$ cat src/rtl/maxpooling_stream_ctrl.sv
// ============================================================================
//  Module   : maxpooling_stream_ctrl
//  Brief    : Frame sequencer feeding the maxpooling datapath from a sync-read
//             buffer and checking the pooled output count.
//  Revision : 1.0
// ============================================================================
`timescale 1ns/1ps
`default_nettype none

module maxpooling_stream_ctrl #(
  parameter int CH      = 5,
  parameter int H       = 28,
  parameter int W       = 28,
  parameter int DW      = 16,
  parameter int AW      = 12,
  parameter int TIMEOUT = 1024
) (
  input  logic          clk,
  input  logic          rst,
  input  logic          start,
  input  logic          hold,
  output logic          busy,
  output logic          done,
  output logic          err,
  output logic [9:0]    out_count,
  output logic          mem_rd_en,
  output logic [AW-1:0] mem_rd_addr,
  input  logic [DW-1:0] mem_rd_data,
  output logic          ena,
  output logic          frame_start_in,
  output logic          line_start_in,
  output logic          frame_end_in,
  output logic [DW-1:0] sig_layer,
  input  logic          valid,
  input  logic          frame_end_out
);

  localparam int UW       = (CH > 1) ? $clog2(CH) : 1;
  localparam int IW       = (H > 1) ? $clog2(H) : 1;
  localparam int JW       = (W > 1) ? $clog2(W) : 1;
  localparam int TW       = $clog2(TIMEOUT + 1);
  localparam int EXPECTED = CH * (H / 2) * (W / 2);

  localparam logic [2:0] S_IDLE   = 3'd0;
  localparam logic [2:0] S_SOF    = 3'd1;
  localparam logic [2:0] S_STREAM = 3'd2;
  localparam logic [2:0] S_WAIT1  = 3'd3;
  localparam logic [2:0] S_DRAIN  = 3'd4;
  localparam logic [2:0] S_DONE   = 3'd5;

  logic [2:0]    r_state;
  logic [UW-1:0] r_u;
  logic [IW-1:0] r_i;
  logic [JW-1:0] r_j;
  logic [AW-1:0] r_addr;
  logic [TW-1:0] r_timer;
  logic          r_err;
  logic [9:0]    r_count;
  logic          r_ena;
  logic          r_fs;
  logic          r_ls;
  logic          r_fe;

  logic          w_issue;
  logic          w_last_col;
  logic          w_last_row;
  logic          w_last_map;
  logic          w_final;
  logic          w_count_en;
  logic [9:0]    w_count_next;
  logic          w_feo;
  logic          w_timeout;
  logic          w_mismatch;

  assign w_issue      = (r_state == S_STREAM) && !hold;
  assign w_last_col   = (r_j == JW'(W - 1));
  assign w_last_row   = (r_i == IW'(H - 1));
  assign w_last_map   = (r_u == UW'(CH - 1));
  assign w_final      = w_last_col && w_last_row && w_last_map;
  assign w_count_en   = valid && (r_state != S_IDLE) && (r_count != 10'h3FF);
  assign w_count_next = w_count_en ? r_count + 10'd1 : r_count;
  assign w_feo        = (r_state == S_DRAIN) && frame_end_out;
  assign w_timeout    = (r_state == S_DRAIN) && (r_timer == TW'(TIMEOUT));
  // Compare against the count including a valid coincident with frame_end_out.
  assign w_mismatch   = (w_count_next != 10'(EXPECTED));

  always_ff @(posedge clk or posedge rst) begin
    if (rst) begin
      r_state <= S_IDLE;
      r_u     <= '0;
      r_i     <= '0;
      r_j     <= '0;
      r_addr  <= '0;
      r_timer <= '0;
      r_err   <= 1'b0;
      r_count <= '0;
      r_ena   <= 1'b0;
      r_fs    <= 1'b0;
      r_ls    <= 1'b0;
      r_fe    <= 1'b0;
    end else begin
      // Output stage: tag of the issued read, aligned with returning data.
      r_ena   <= w_issue;
      r_fs    <= 1'b0;
      r_ls    <= w_issue && w_last_col && !w_final;
      r_fe    <= w_issue && w_final;
      r_count <= w_count_next;

      case (r_state)
        S_IDLE: begin
          if (start) begin
            r_state <= S_SOF;
            r_count <= '0;
            r_err   <= 1'b0;
            r_u     <= '0;
            r_i     <= '0;
            r_j     <= '0;
            r_addr  <= '0;
          end
        end
        S_SOF: begin
          if (!hold) begin
            r_fs    <= 1'b1;
            r_ls    <= 1'b1;
            r_state <= S_STREAM;
          end
        end
        S_STREAM: begin
          if (w_issue) begin
            r_addr <= r_addr + 1'b1;
            if (w_last_col) begin
              r_j <= '0;
              if (w_last_row) begin
                r_i <= '0;
                r_u <= w_last_map ? '0 : r_u + 1'b1;
              end else begin
                r_i <= r_i + 1'b1;
              end
            end else begin
              r_j <= r_j + 1'b1;
            end
            if (w_final) begin
              r_state <= S_WAIT1;
            end
          end
        end
        S_WAIT1: begin
          r_timer <= '0;
          r_state <= S_DRAIN;
        end
        S_DRAIN: begin
          r_timer <= r_timer + 1'b1;
          // Error is folded in on the way into DONE so it is visible with done.
          if (w_feo) begin
            r_state <= S_DONE;
            r_err   <= r_err | w_mismatch;
          end else if (w_timeout) begin
            r_state <= S_DONE;
            r_err   <= 1'b1;
          end
        end
        S_DONE: begin
          r_state <= S_IDLE;
        end
        default: begin
          r_state <= S_IDLE;
        end
      endcase
    end
  end

  assign busy           = (r_state != S_IDLE);
  assign done           = (r_state == S_DONE);
  assign err            = r_err;
  assign out_count      = r_count;
  assign mem_rd_en      = w_issue;
  assign mem_rd_addr    = r_addr;
  assign ena            = r_ena;
  assign frame_start_in = r_fs;
  assign line_start_in  = r_ls;
  assign frame_end_in   = r_fe;
  assign sig_layer      = mem_rd_data;

endmodule

`default_nettype wire

$ cat config.mk
export PLATFORM = ihp-sg13g2
export DESIGN_NAME = maxpooling_stream_ctrl
export DESIGN_NICKNAME = d
export VERILOG_FILES = /design/src/rtl/maxpooling_stream_ctrl.sv
export SDC_FILE = /design/constraint.sdc
export NUM_CORES = 1
export LEC_CHECK = 0
export BUFFER_PORTS_ARGS = -buffer_cell sg13g2_buf_4
export CELL_PAD_IN_SITES_DETAIL_PLACEMENT = 2
export CELL_PAD_IN_SITES_GLOBAL_PLACEMENT = 2
export CORE_MARGIN = 17
export CORE_UTILIZATION = 30
export DETAILED_ROUTE_END_ITERATION = 16
export PLACE_DENSITY_LB_ADDON = 0.1
export SLEW_MARGIN = 25
export SYNTH_ARGS = -nofsm -noshare
export SYNTH_HDL_FRONTEND = slang
export SYNTH_SLANG_ARGS = --single-unit
$ cat constraint.sdc
create_clock -name clk -period 1.85 [get_ports clk]
set_input_delay 0.0925 -clock clk [delete_from_list [all_inputs] [get_ports clk]]
set_output_delay 0.0925 -clock clk [all_outputs]
set_load 0.02 [all_outputs]
After elaboration in Yosys (flattened, before gate mapping):

Cells that the tools add are included.

* flip-flop bits (word level): 54
* input port bits: 22
* output and inout bits: 46
* logic and storage cells: 95

* add/sub/neg operators: 6
* equality and inequality tests: 18
* multiplexer cells: 36
* bitwise gates (word level): 1
* reduce and logical (&&, ||, !) cells: 22

Operator list (number)
* $mux 3: 11
* $mux 10: 3
* $mux 5: 6
* $mux 12: 2
* $pmux 12 s2: 1
* $pmux 11 s2: 1
* $ne 10x10->1 const B: 2
* $pmux 5 s2: 2
* $pmux 3 s5: 1
* $add 12x1->12 const B: 1
* $ne 2x2->1 const B: 6
* $add 11x1->11 const B: 1
* $eq 11x11->1 const B: 1
* $add 10x1->10 const B: 1
* $add 5x1->5 const B: 2
* $eq 5x5->1 const B: 2
* $logic_and 1x1->1: 10
* $reduce_and 5->1: 2
* $eq 3x3->1 const B: 3
* $mux 1: 7
* $eq 3x2->1 const B: 2
* $pmux 3 s2: 1
* $reduce_and 3->1: 2
* $reduce_bool 2->1: 3
* 9 further kinds: 10

Longest topological paths before layout:

Gate-level depths: netlist of the first run.

* depth after elaboration: 8
* depth in mapped cells: 8
* depth with buffers taken out: 6

Worst setup path after synthesis of the first run:

Ideal clock, no wire load.

* kind: reg2reg
* start: register r_count[0], in the netlist out_count[0]
* end: register r_err, in the netlist err
* library setup time: 0.123 ns
* arrival: 1.210 ns
* required time: 1.727 ns
* path slack: 0.518 ns
* stages on the path, launching flop included: 7
* path buffers: 0
* clock period less this slack: 1.332 ns
* cell sequence: dfrbpq_1 -> nand4_1 -> nor2_2 -> and4_1 -> mux2_1 -> nor4_1 -> o21ai_1

* longest elaborated chain between the ends: 7
* elaborated cells between the ends (all ways): 8
* classes of those cells: add/sub: 1; eq/ne: 2; mux: 3; bitwise: 1; reduce/logical: 1

Ends and longest elaborated chain
* from (decl): RTL line 58 `logic [9:0] r_count;`
* from (signal assigned): RTL line 107 `r_count <= w_count_next;`
* parallel branches: the longest is 2 deep, another holds $add 10x1->10
* $mux 10 (*): RTL line 81 `assign w_count_next = w_count_en ? r_count + 10'd1 : r_count;`
* $ne 10x10->1 (*): RTL line 85 `assign w_mismatch = (w_count_next != 10'(EXPECTED));`
* $or 1x1->1 (*): RTL line 156 `r_err <= r_err | w_mismatch;`
* $mux 1 (*): RTL line 154 `if (w_feo) begin`
* $pmux 1 s2 (*): RTL line 109 `case (r_state)`
* to (signal assigned): RTL line 156
* to (decl): RTL line 57 `logic r_err;`

Mark *: on every way between the ends.
A chain may end at the register's enable or synchronous reset.

Worst setup path after layout of the first run:

* start: register r_count[2], in the netlist out_count[2]
* end: register r_err, in the netlist err

The elaborated chain is that of the path after synthesis.

==> results.cfg, run 1 <==
[outcome]
outcome = finished, final reports clean

[timing]
fin_skew_ns = 0.00945
worstMarginPinSlew_ns = 0.337
post-route-min-period_ns = 1.44
setup_viol = 0
max_slew_margin = 0.866
finalCritPeriodShare = 0.777
worst_slack_ns = 0.412
hold_viol = 0
max_freq_mhz = 696
fin_hold_ws_ns = 0.125
slew_viol_final = 0
drv_fanout = 0
tns_ns = 0
rsz0062_at_grt = false

[cts]
cts_tree = done
cts.clk_slew.worst_paths_ns = 0.06
cts.sinks = 54
cts_resized = 0
cts_root_buf = buf_4
clk_latency_ns = 0.25
cts_buffers = 9
cts_setup_buffers = 0
cts_hold_buf = 0
clockBufferDepth = 2
htreeDepth = 3

[finish]
area_delta_synth_final_pct = 11.5
fin_cells = 366
nFillCells = 1155
post_route_cells_drive_above_1_share = 0.167
final_nets = 388
diodes = 0

[drt]
metal2Wirelength_um = 5810
vias_per_cell = 6.17
wl_per_cell_um = 28.8
drtIter0Drc = 60
routed_wl_um = 10500
dr_wl_metal4_um = 51
antenna_left = 0
firstDrtPassIters = 4
top_layer_used = Metal4
metal3_length_um = 4680
drc = 0
via_count = 2260

[yosys]
synth_ff_type = dfrbpq_1
syn_area_per_cell_um2 = 16.0
synth_warnings = 1
netlist_top_cells_area = dfrbpq_1, nor2_1, o21ai_1, nand2_1, xnor2_1
synth_comb_area_leader = simple AND/OR/NAND/NOR gates
yosys.area.top_type_share = 0.508
yosys.area.top_type = dfrbpq_1
ys_types = 36
synth_most_common_cell = dfrbpq_1
yosys_register_bits = 54
syn-instance-count = 325
synth_compound_area_frac = 0.0881
synth_fp_nets = 347
synth_common_cells = dfrbpq_1, nor2_1, nand2_1
synth-xor-area-share = 0.0557
muxShareOfSynthArea = 0.0213
synth_area_um2 = 5210
synthSimpleGateAreaFrac = 0.266
synth_seq_area_share = 0.508

[power]
intPower_mw = 2.28
power_frac_clock = 0.148
ir_drop_mv = 5.07
swShare = 0.266
power_leakage_nw = 705
seqPwrFrac = 0.616
p_comb_frac = 0.236
p_sw_uw = 825
p_per_area_nw_per_um2 = 534

[placed_design]
dp.cells = 355
dp_slack_ns = 0.443
dpl.hpwl_um = 7920
portBuffers = 35
gp_congestion = 0.472

[setup_path]
cp.arrival_ns = 1.56
r2r_start = out_count[2]$_DFF_PP0_
critPathLaunchType = flip-flop
path_class = reg2reg
timing.critical_path.from = out_count[2]$_DFF_PP0_
critical-path-slowest-cell = dfrbpq_1
required_ns = 1.97
cpPeakStageDelay_ns = 0.26
reg2reg_depth = 6
end_kind = flip-flop
critPathMaxFanout = 6
r2r_slack_ns = 0.41
crit_chain = nand4_1, nor2_2, and4_1, mux2_1, nor4_1, o21ai_1

[global_route]
grt_first_pass_wirelength_um = 16900
grt_overflow = 0
antenna_found_initial = 0
grt_pass1_vias = 2499
grt_max_degree = 9
grt.total_usage = 0.0537

[die]
pin_count = 68
die-area_um2 = 27500
row_count = 34
tapCellCount = 0
die_h_um = 166
die_w_um = 166
fp.coreArea_um2 = 16800
start_util = 0.309

[min_path]
hp-start = hold
hold_class = in2reg
hold_depth = 4

[run]
drv_cap = 0
## cells in the final DEF (no fill, tap or decap), types with 2 or more instances in the layout
cell | Yosys | final
or4_1 | 2 | 2
nor2_1 | 38 | 38
nor3_2 | 3 | 3
a22oi_1 | 2 | 2
inv_1 | 24 | 26
buf_4 | 3 | 44
nor4_1 | 3 | 3
xor2_1 | 8 | 8
nor2b_2 | 2 | 2
buf_2 | 0 | 3
nor2b_1 | 5 | 5
nor4_2 | 2 | 2
nand4_1 | 12 | 12
xnor2_1 | 12 | 12
a21oi_1 | 15 | 15
o21ai_1 | 26 | 26
a21o_1 | 4 | 4
and2_1 | 8 | 8
nand2b_1 | 8 | 8
nand3b_1 | 3 | 3
and4_1 | 3 | 3
nand3_1 | 17 | 17
dfrbpq_1 | 54 | 54
nand2_1 | 28 | 28
nor3_1 | 8 | 8
mux2_1 | 5 | 5
buf_1 | 20 | 15
## power groups by stage
| stage | sequential, mW | clock, mW | combinational [mW] |
|---|---|---|---|
| 2_1_floorplan | 1.95 | 0 | 0.451 |
| 3_3_place_gp | 1.93 | 0 | 0.749 |
| 3_5_place_dp | 1.94 | 0 | 0.749 |
| 4_1_cts | 1.91 | 0.484 | 0.754 |
| 5_1_grt | 1.93 | 0.528 | 0.826 |
| 6_report | 1.91 | 0.459 | 0.730 |
## per-stage QoR
stage	instance area, um^2	util	total power [mW]
after floorplan	5210	-	2.40
final	5800	0.345	3.10
after detailed placement	5660	0.336	2.69
after global routing	5800	0.345	3.28
after CTS	5800	0.345	3.15
after global placement	5660	0.336	2.68
## final cells by class
| class | instances | area [um^2] | area share |
|---|---|---|---|
| Multi-Input combinational cell | 224 | 2240 | 0.386 |
| Sequential cell | 54 | 2650 | 0.456 |
| Clock inverter | 2 | 10.9 | 0.00188 |
| Clock buffer | 9 | 131 | 0.0225 |
| Inverter | 24 | 131 | 0.0225 |
| Timing Repair Buffer | 53 | 644 | 0.111 |
## cells by family after synthesis
group	count (synthesis)
compound gates	48
xor+xnor	20
buf+inv	47
flops	54
mux	6
simple gates	150
## layer usage
layer,up-vias,GRT usage
Metal1,1204,-
Metal4,0,0.000164
Metal3,6,0.0836
Metal5,-,0
Metal2,1050,0.138
## worst paths after layout
kind / end
setup / recovery: err$_DFFE_PP0P_
hold / removal: r_state[1]$_DFFE_PP0P_
setup reg to reg: err$_DFFE_PP0P_
hold reg to reg: r_timer[6]$_DFFE_PP0P_
max in group asynchronous: out_count[3]$_DFF_PP0_
min in group asynchronous: r_timer[1]$_DFFE_PP0P_
## registers in the layout, indices dropped and copies added, names as in the netlist
| name | count |
|---|---|
| frame_start_in | 1 |
| ena | 1 |
| r_timer | 11 |
| mem_rd_addr | 12 |
| err | 1 |
| line_start_in | 1 |
| r_u | 3 |
| r_j | 5 |
| out_count | 10 |
| r_i | 5 |
| r_state | 3 |
| frame_end_in | 1 |
## critical path, delay by kind of cell, from the launching register on
kind,cells,cell delay [ns]
AO/OA/AOI/OAI,1,0.08
flip-flops,1,0.26
multiplexers,1,0.19
AND/OR/NAND/NOR,4,0.79
Note: power is estimated with default switching activity, not from simulation.
==> run 2: changes to the inputs <==
--- a/config.mk
+++ b/config.mk
@@ -5,6 +5,7 @@
 export SDC_FILE = /design/constraint.sdc
 export NUM_CORES = 1
 export LEC_CHECK = 0
+export ABC_AREA = 1
 export BUFFER_PORTS_ARGS = -buffer_cell sg13g2_buf_4
 export CELL_PAD_IN_SITES_DETAIL_PLACEMENT = 2
 export CELL_PAD_IN_SITES_GLOBAL_PLACEMENT = 2
==> constraint.sdc (replaced) <==
create_clock -name clk -period 1.4 [get_ports clk]
set_input_delay 0.07 -clock clk [delete_from_list [all_inputs] [get_ports clk]]
set_output_delay 0.07 -clock clk [all_outputs]
set_load 0.02 [all_outputs]
==> run 2 against run 1 <==
Net effect:
- core utilization rose by 3.4 points
- critical path type unchanged
- sequential cell count did not move
- die area fell by 3.5%
- total power rose by 48%
- critical endpoint is now mem_rd_addr[10]$_DFFE_PP0P_
- synthesized area fell by 4.4%
- clock-buffer cell count rose by 5
- clock skew fell by 0.0036 ns
- hold slack improved by 0.0036 ns
- clock power rose by 43%
- wire length rose by 1.1%
- register-to-register slack got worse by 0.33 ns
==> results.cfg, run 2 <==
[outcome]
outcome = finished, final reports clean

[die]
die-area_um2 = 26500
fp.coreArea_um2 = 16000
pin_count = 68
tapCellCount = 0
start_util = 0.311
die_h_um = 163
die_w_um = 163
row_count = 33

[finish]
final_common_cell = buf_1
area_delta_synth_final_pct = 21.6
final_cell_mix = buf_1, dfrbpq_1, inv_1, nand2_1, buf_4
final_core_util = 0.379
largest_reg_flops = 12
diodes = 0
fin_cells = 430
post_route_cells_drive_above_1_share = 0.177
final_nets = 447
nFillCells = 1131

[drt]
antenna_left = 0
vias_per_cell = 5.69
drc = 0
routed_wl_um = 10700
firstDrtPassIters = 6
via_count = 2445
wl_per_cell_um = 24.8
drtIter0Drc = 76

[global_route]
grt_overflow = 0
antenna_found_initial = 0
grt.total_usage = 0.0557
grt_first_pass_wirelength_um = 16900
grt_pass1_vias = 2676
grt_max_degree = 9

[setup_path]
cp.arrival_ns = 1.44
critPathLaunchType = flip-flop
required_ns = 1.52
critPathMaxFanout = 4
path_class = reg2reg
end_kind = flip-flop

[placed_design]
dp_slack_ns = 0.0656
portBuffers = 35
dpl.hpwl_um = 8160
gp_congestion = 0.442
dp.cells = 394

[yosys]
synth_fp_nets = 361
yosys.area.top_type = dfrbpq_1
synth_area_um2 = 4980
ys_types = 28
synth_ff_type = dfrbpq_1
yosys.area.top_type_share = 0.532
yosys_register_bits = 54
synth_most_common_cell = dfrbpq_1
syn-instance-count = 339
netlist_top_cells_area = dfrbpq_1, nand2_1, nor2_1, inv_1, a21oi_1
synth_warnings = 1
synth_common_cells = dfrbpq_1, inv_1, nand2_1
syn_area_per_cell_um2 = 14.7
synth_seq_area_share = 0.532

[power]
p_per_area_nw_per_um2 = 761
power_leakage_nw = 634
ir_drop_mv = 5.60
power_mw = 4.60

[timing]
max_freq_mhz = 761
post-route-min-period_ns = 1.31
tns_ns = 0
worst_slack_ns = 0.0866
drv_fanout = 0
slew_viol_final = 0
setup_viol = 0
rsz0062_at_grt = true
max_slew_margin = 0.900
fin_skew_ns = 0.00589
finalCritPeriodShare = 0.938
worstMarginPinSlew_ns = 0.251
hold_viol = 0

[cts]
cts_tree = done
htreeDepth = 3
cts_root_buf = buf_4
cts_buffers = 9
clk_latency_ns = 0.24
clockBufferDepth = 2
cts.clk_slew.worst_paths_ns = 0.05
cts.sinks = 54

[min_path]
hold_class = in2reg

[run]
drv_cap = 0
==> run 2: changes by cell type after synthesis, moves of 7 or more <==
cell,delta
xor2_1,-7
inv_1,+26
a21oi_1,+14
nand2_1,+17
o21ai_1,-12
xnor2_1,-9
nor3_1,+7
==> run 2: layer usage <==
| metal | part of all wire | vias to the layer above | routed length, um | track usage |
|---|---|---|---|---|
| Metal2 | 0.55 | 1128 | 5880 | 0.139 |
| Metal1 | - | 1309 | - | - |
| Metal5 | 0 | - | 0 | 0 |
| Metal3 | 0.45 | 8 | 4750 | 0.0885 |
| Metal4 | 0.0027 | 0 | 29 | 0.000692 |
==> run 2: stage by stage <==
stage               cell area, um^2  hold WS [ns]
finish                         6050         0.129
global route                   6050         0.130
CTS                            5850      0.000184
detailed placement             5650         0.140
global placement               5650         0.140
floorplan                      4980         0.134
==> run 2: critical path, cell delays in order, from the launching register on <==
cell      delay, ns
dfrbpq_2       0.22
inv_4          0.04
nor3_2         0.15
inv_4          0.06
nor2_2         0.10
nor2_2         0.07
inv_4          0.03
nand3_1        0.10
nor3_2         0.12
nand3_1        0.13
nor2b_2        0.10
nor2_2         0.05
nor2_2         0.04
==> run 2: cell type report <==
class,instances,area [um^2],share of cell area
clock buffers,14,167,0.0276
clock inverters,2,10.9,0.00180
inverters,54,314,0.0519
multi-input cells,214,1950,0.322
flip-flops and latches,54,2650,0.438
repair buffers,92,963,0.159
==> run 2: path summary, 6_finish.rpt <==
kind	from	endpoint	slack [ns]	depth (start not counted)
hold / removal	valid	out_count[7]$_DFF_PP0_	0.13	5
setup / recovery	r_state[1]$_DFFE_PP0P_	mem_rd_addr[10]$_DFFE_PP0P_	0.09	12
min in group asynchronous	rst	r_i[1]$_DFFE_PP0P_	0.15	2
setup reg to reg	r_state[1]$_DFFE_PP0P_	mem_rd_addr[10]$_DFFE_PP0P_	0.09	12
max in group asynchronous	rst	out_count[4]$_DFF_PP0_	0.88	4
hold reg to reg	r_i[3]$_DFFE_PP0P_	r_i[3]$_DFFE_PP0P_	0.31	2
==> run 2: report_power, final <==
group          internal (mW)  switching (mW)
Clock                  0.282           0.372
Sequential              2.52           0.142
Combinational          0.508           0.777
==> run 2: repair_timing <==
item | in CTS | in global routing
setup endpoints to repair | 0 | 15
hold buffers | 1 | 1
endpoints found under the hold margin | 1 | 1
resized for setup | 0 | 13
setup buffers | 0 | 18
==> run 2: cell families after synthesis <==
family | share of synthesized area
AO/OA/AOI/OAI | 0.0929
buffers and inverters | 0.0875
AND/OR/NAND/NOR | 0.276
flip-flops | 0.532
XOR/XNOR | 0.0117
==> run 3: changes to the inputs <==
--- a/config.mk
+++ b/config.mk
@@ -13,6 +13,7 @@
 export CORE_UTILIZATION = 30
 export DETAILED_ROUTE_END_ITERATION = 16
 export PLACE_DENSITY_LB_ADDON = 0.1
+export REMOVE_ABC_BUFFERS = 1
 export SLEW_MARGIN = 25
 export SYNTH_ARGS = -nofsm -noshare
 export SYNTH_HDL_FRONTEND = slang
==> constraint.sdc (replaced) <==
create_clock -name clk -period 1.2 [get_ports clk]
set_input_delay 0.06 -clock clk [delete_from_list [all_inputs] [get_ports clk]]
set_output_delay 0.06 -clock clk [all_outputs]
set_load 0.02 [all_outputs]
==> run 3 against run 2 <==
Net effect:
- the run now ends with setup timing unresolved
- combinational power increased by 41%
- design area increased by 7.2%
- sequential cell count unchanged
- via count increased by 3.8%
- final cell count increased by 8.6%
- core utilization increased by 2.7 points
- die area unchanged
- sequential power increased by 16%
- highest routed layer unchanged
==> results.cfg, run 3 (same netlist as run 2, synthesis figures left out) <==
[outcome]
outcome = finished, violations left
failed_checks = setup timing

[timing]
rsz0062_at_grt = true
slew_viol_final = 0
worst_slack_ns = -0.0813
fin_skew_ns = 0.00810
drv_fanout = 0
post-route-min-period_ns = 1.28
max_freq_mhz = 780
tns_ns = -0.373
max_slew_margin = 0.902
finalCritPeriodShare = 1.07
hold_viol = 0
worstMarginPinSlew_ns = 0.245
setup_viol = 8

[finish]
final_common_cell = buf_1
fin_cells = 467
post_route_cells_drive_above_1_share = 0.240
final_nets = 489
design_area_um2 = 6480
area_delta_synth_final_pct = 30.3
diodes = 0
largest_reg_flops = 12
final_cell_mix = buf_1, dfrbpq_1, inv_1, buf_4, nand2_1

[placed_design]
dpl.hpwl_um = 8770
portBuffers = 35
place_area_um2 = 5960
gp_congestion = 0.449
dp.cells = 434

[power]
intPower_mw = 4.02
power_frac_clock = 0.124
power_mw = 5.59
ir_drop_mv = 14.9
p_comb_frac = 0.322
p_per_area_nw_per_um2 = 862
swShare = 0.282
seqPwrFrac = 0.553
p_sw_mw = 1.58
power_leakage_nw = 616

[global_route]
grt_max_degree = 9
grt.total_usage = 0.0598
grt_first_pass_wirelength_um = 18100
grt_pass1_vias = 2897
antenna_found_initial = 0
grt_overflow = 0

[drt]
wl_per_cell_um = 24.2
antenna_left = 0
vias_per_cell = 5.43
metal2Wirelength_um = 6240
routed_wl_um = 11300
via_count = 2537
metal3_length_um = 5030
firstDrtPassIters = 4
drtIter0Drc = 92
dr_wl_metal4_um = 33
drc = 0

[die]
pin_count = 68
start_util = 0.311
die-area_um2 = 26500
die_w_um = 163
fp.coreArea_um2 = 16000
tapCellCount = 0
row_count = 33
die_h_um = 163

[setup_path]
critPathLaunchType = flip-flop
critPathMaxFanout = 3
cp.arrival_ns = 1.41
path_class = reg2reg
end_kind = flip-flop
timing.critical_path.from = r_state[2]$_DFFE_PP0P_
r2r_start = r_state[2]$_DFFE_PP0P_
required_ns = 1.32

[cts]
htreeDepth = 3
cts.clk_slew.worst_paths_ns = 0.06
clockBufferDepth = 2
clk_latency_ns = 0.24
cts_root_buf = buf_4
cts_tree = done
cts_buffers = 9
cts.sinks = 54

[min_path]
hp-start = mem_rd_data[0]
hold_class = in2out

[run]
drv_cap = 0
[run 3: changes by cell type in the layout (fill, tap and decap cells not counted), sizes merged]
cell	delta
buf	+37
[run 3: final timing paths]
kind,endpoint,slack (ns),depth (start not counted)
max reg2reg,mem_rd_addr[8]$_DFFE_PP0P_,-0.08,12
max in group asynchronous,mem_rd_addr[8]$_DFFE_PP0P_,0.68,3
min reg2reg,r_j[1]$_DFFE_PP0P_,0.30,2
min in group asynchronous,r_u[1]$_DFFE_PP0P_,0.21,2
max,mem_rd_addr[8]$_DFFE_PP0P_,-0.08,12
min,sig_layer[0],0.12,0
[run 3: timing repair]
| action | in CTS | in global routing |
|---|---|---|
| setup endpoints to repair | 24 | 39 |
| setup buffers | 17 | 9 |
| pin swaps | 6 | 12 |
| hold endpoints to repair | 2 | 0 |
| hold buffers | 2 | 0 |
| resized for setup | 15 | 38 |
[run 3: per-stage QoR]
stage | hold WS (ns) | setup slack (ns) | util
finish | 0.120 | -0.0813 | 0.406
global route | 0.121 | -0.211 | 0.406
CTS | 0.121 | -0.0750 | 0.394
detailed placement | 0.121 | -0.147 | 0.373
global placement | 0.121 | -0.0942 | 0.373
floorplan | 0.120 | -0.433 | -
[run 3: metal layers]
metal,up-vias,part of all wire,GRT usage
Metal1,1388,-,-
Metal2,1144,0.55,0.148
Metal3,5,0.45,0.0963
Metal4,0,0.0029,0
Metal5,-,0,0
[run 3: power by group through the flow]
stage	Clock (mW)	Combinational (mW)	Sequential [mW]
after CTS	0.729	1.69	3.08
after global placement	0	1.58	3.10
after detailed placement	0	1.62	3.11
after global routing	0.792	2.03	3.12
after floorplan	0	0.734	3.20
final	0.694	1.80	3.09
[run 3: final cells by class]
cell class              instances  area, um^2
multi-input cells             214        2030
clock inverters                 2        10.9
flip-flops and latches         54        2650
repair buffers                134        1340
inverters                      54         323
fillers                      1094        9500
clock buffers                   9         131
[run 3: critical path, cell delays in order, from the launching register on]
cell and delay [ns]:
dfrbpq_2 0.20, buf_2 0.07, nor3_2 0.12, inv_4 0.05, nor2_2 0.08, nor2_2 0.07, inv_4 0.03, nand3_1 0.10
nor3_2 0.11, nand3_1 0.14, inv_1 0.07, buf_1 0.09, nor3_2 0.03
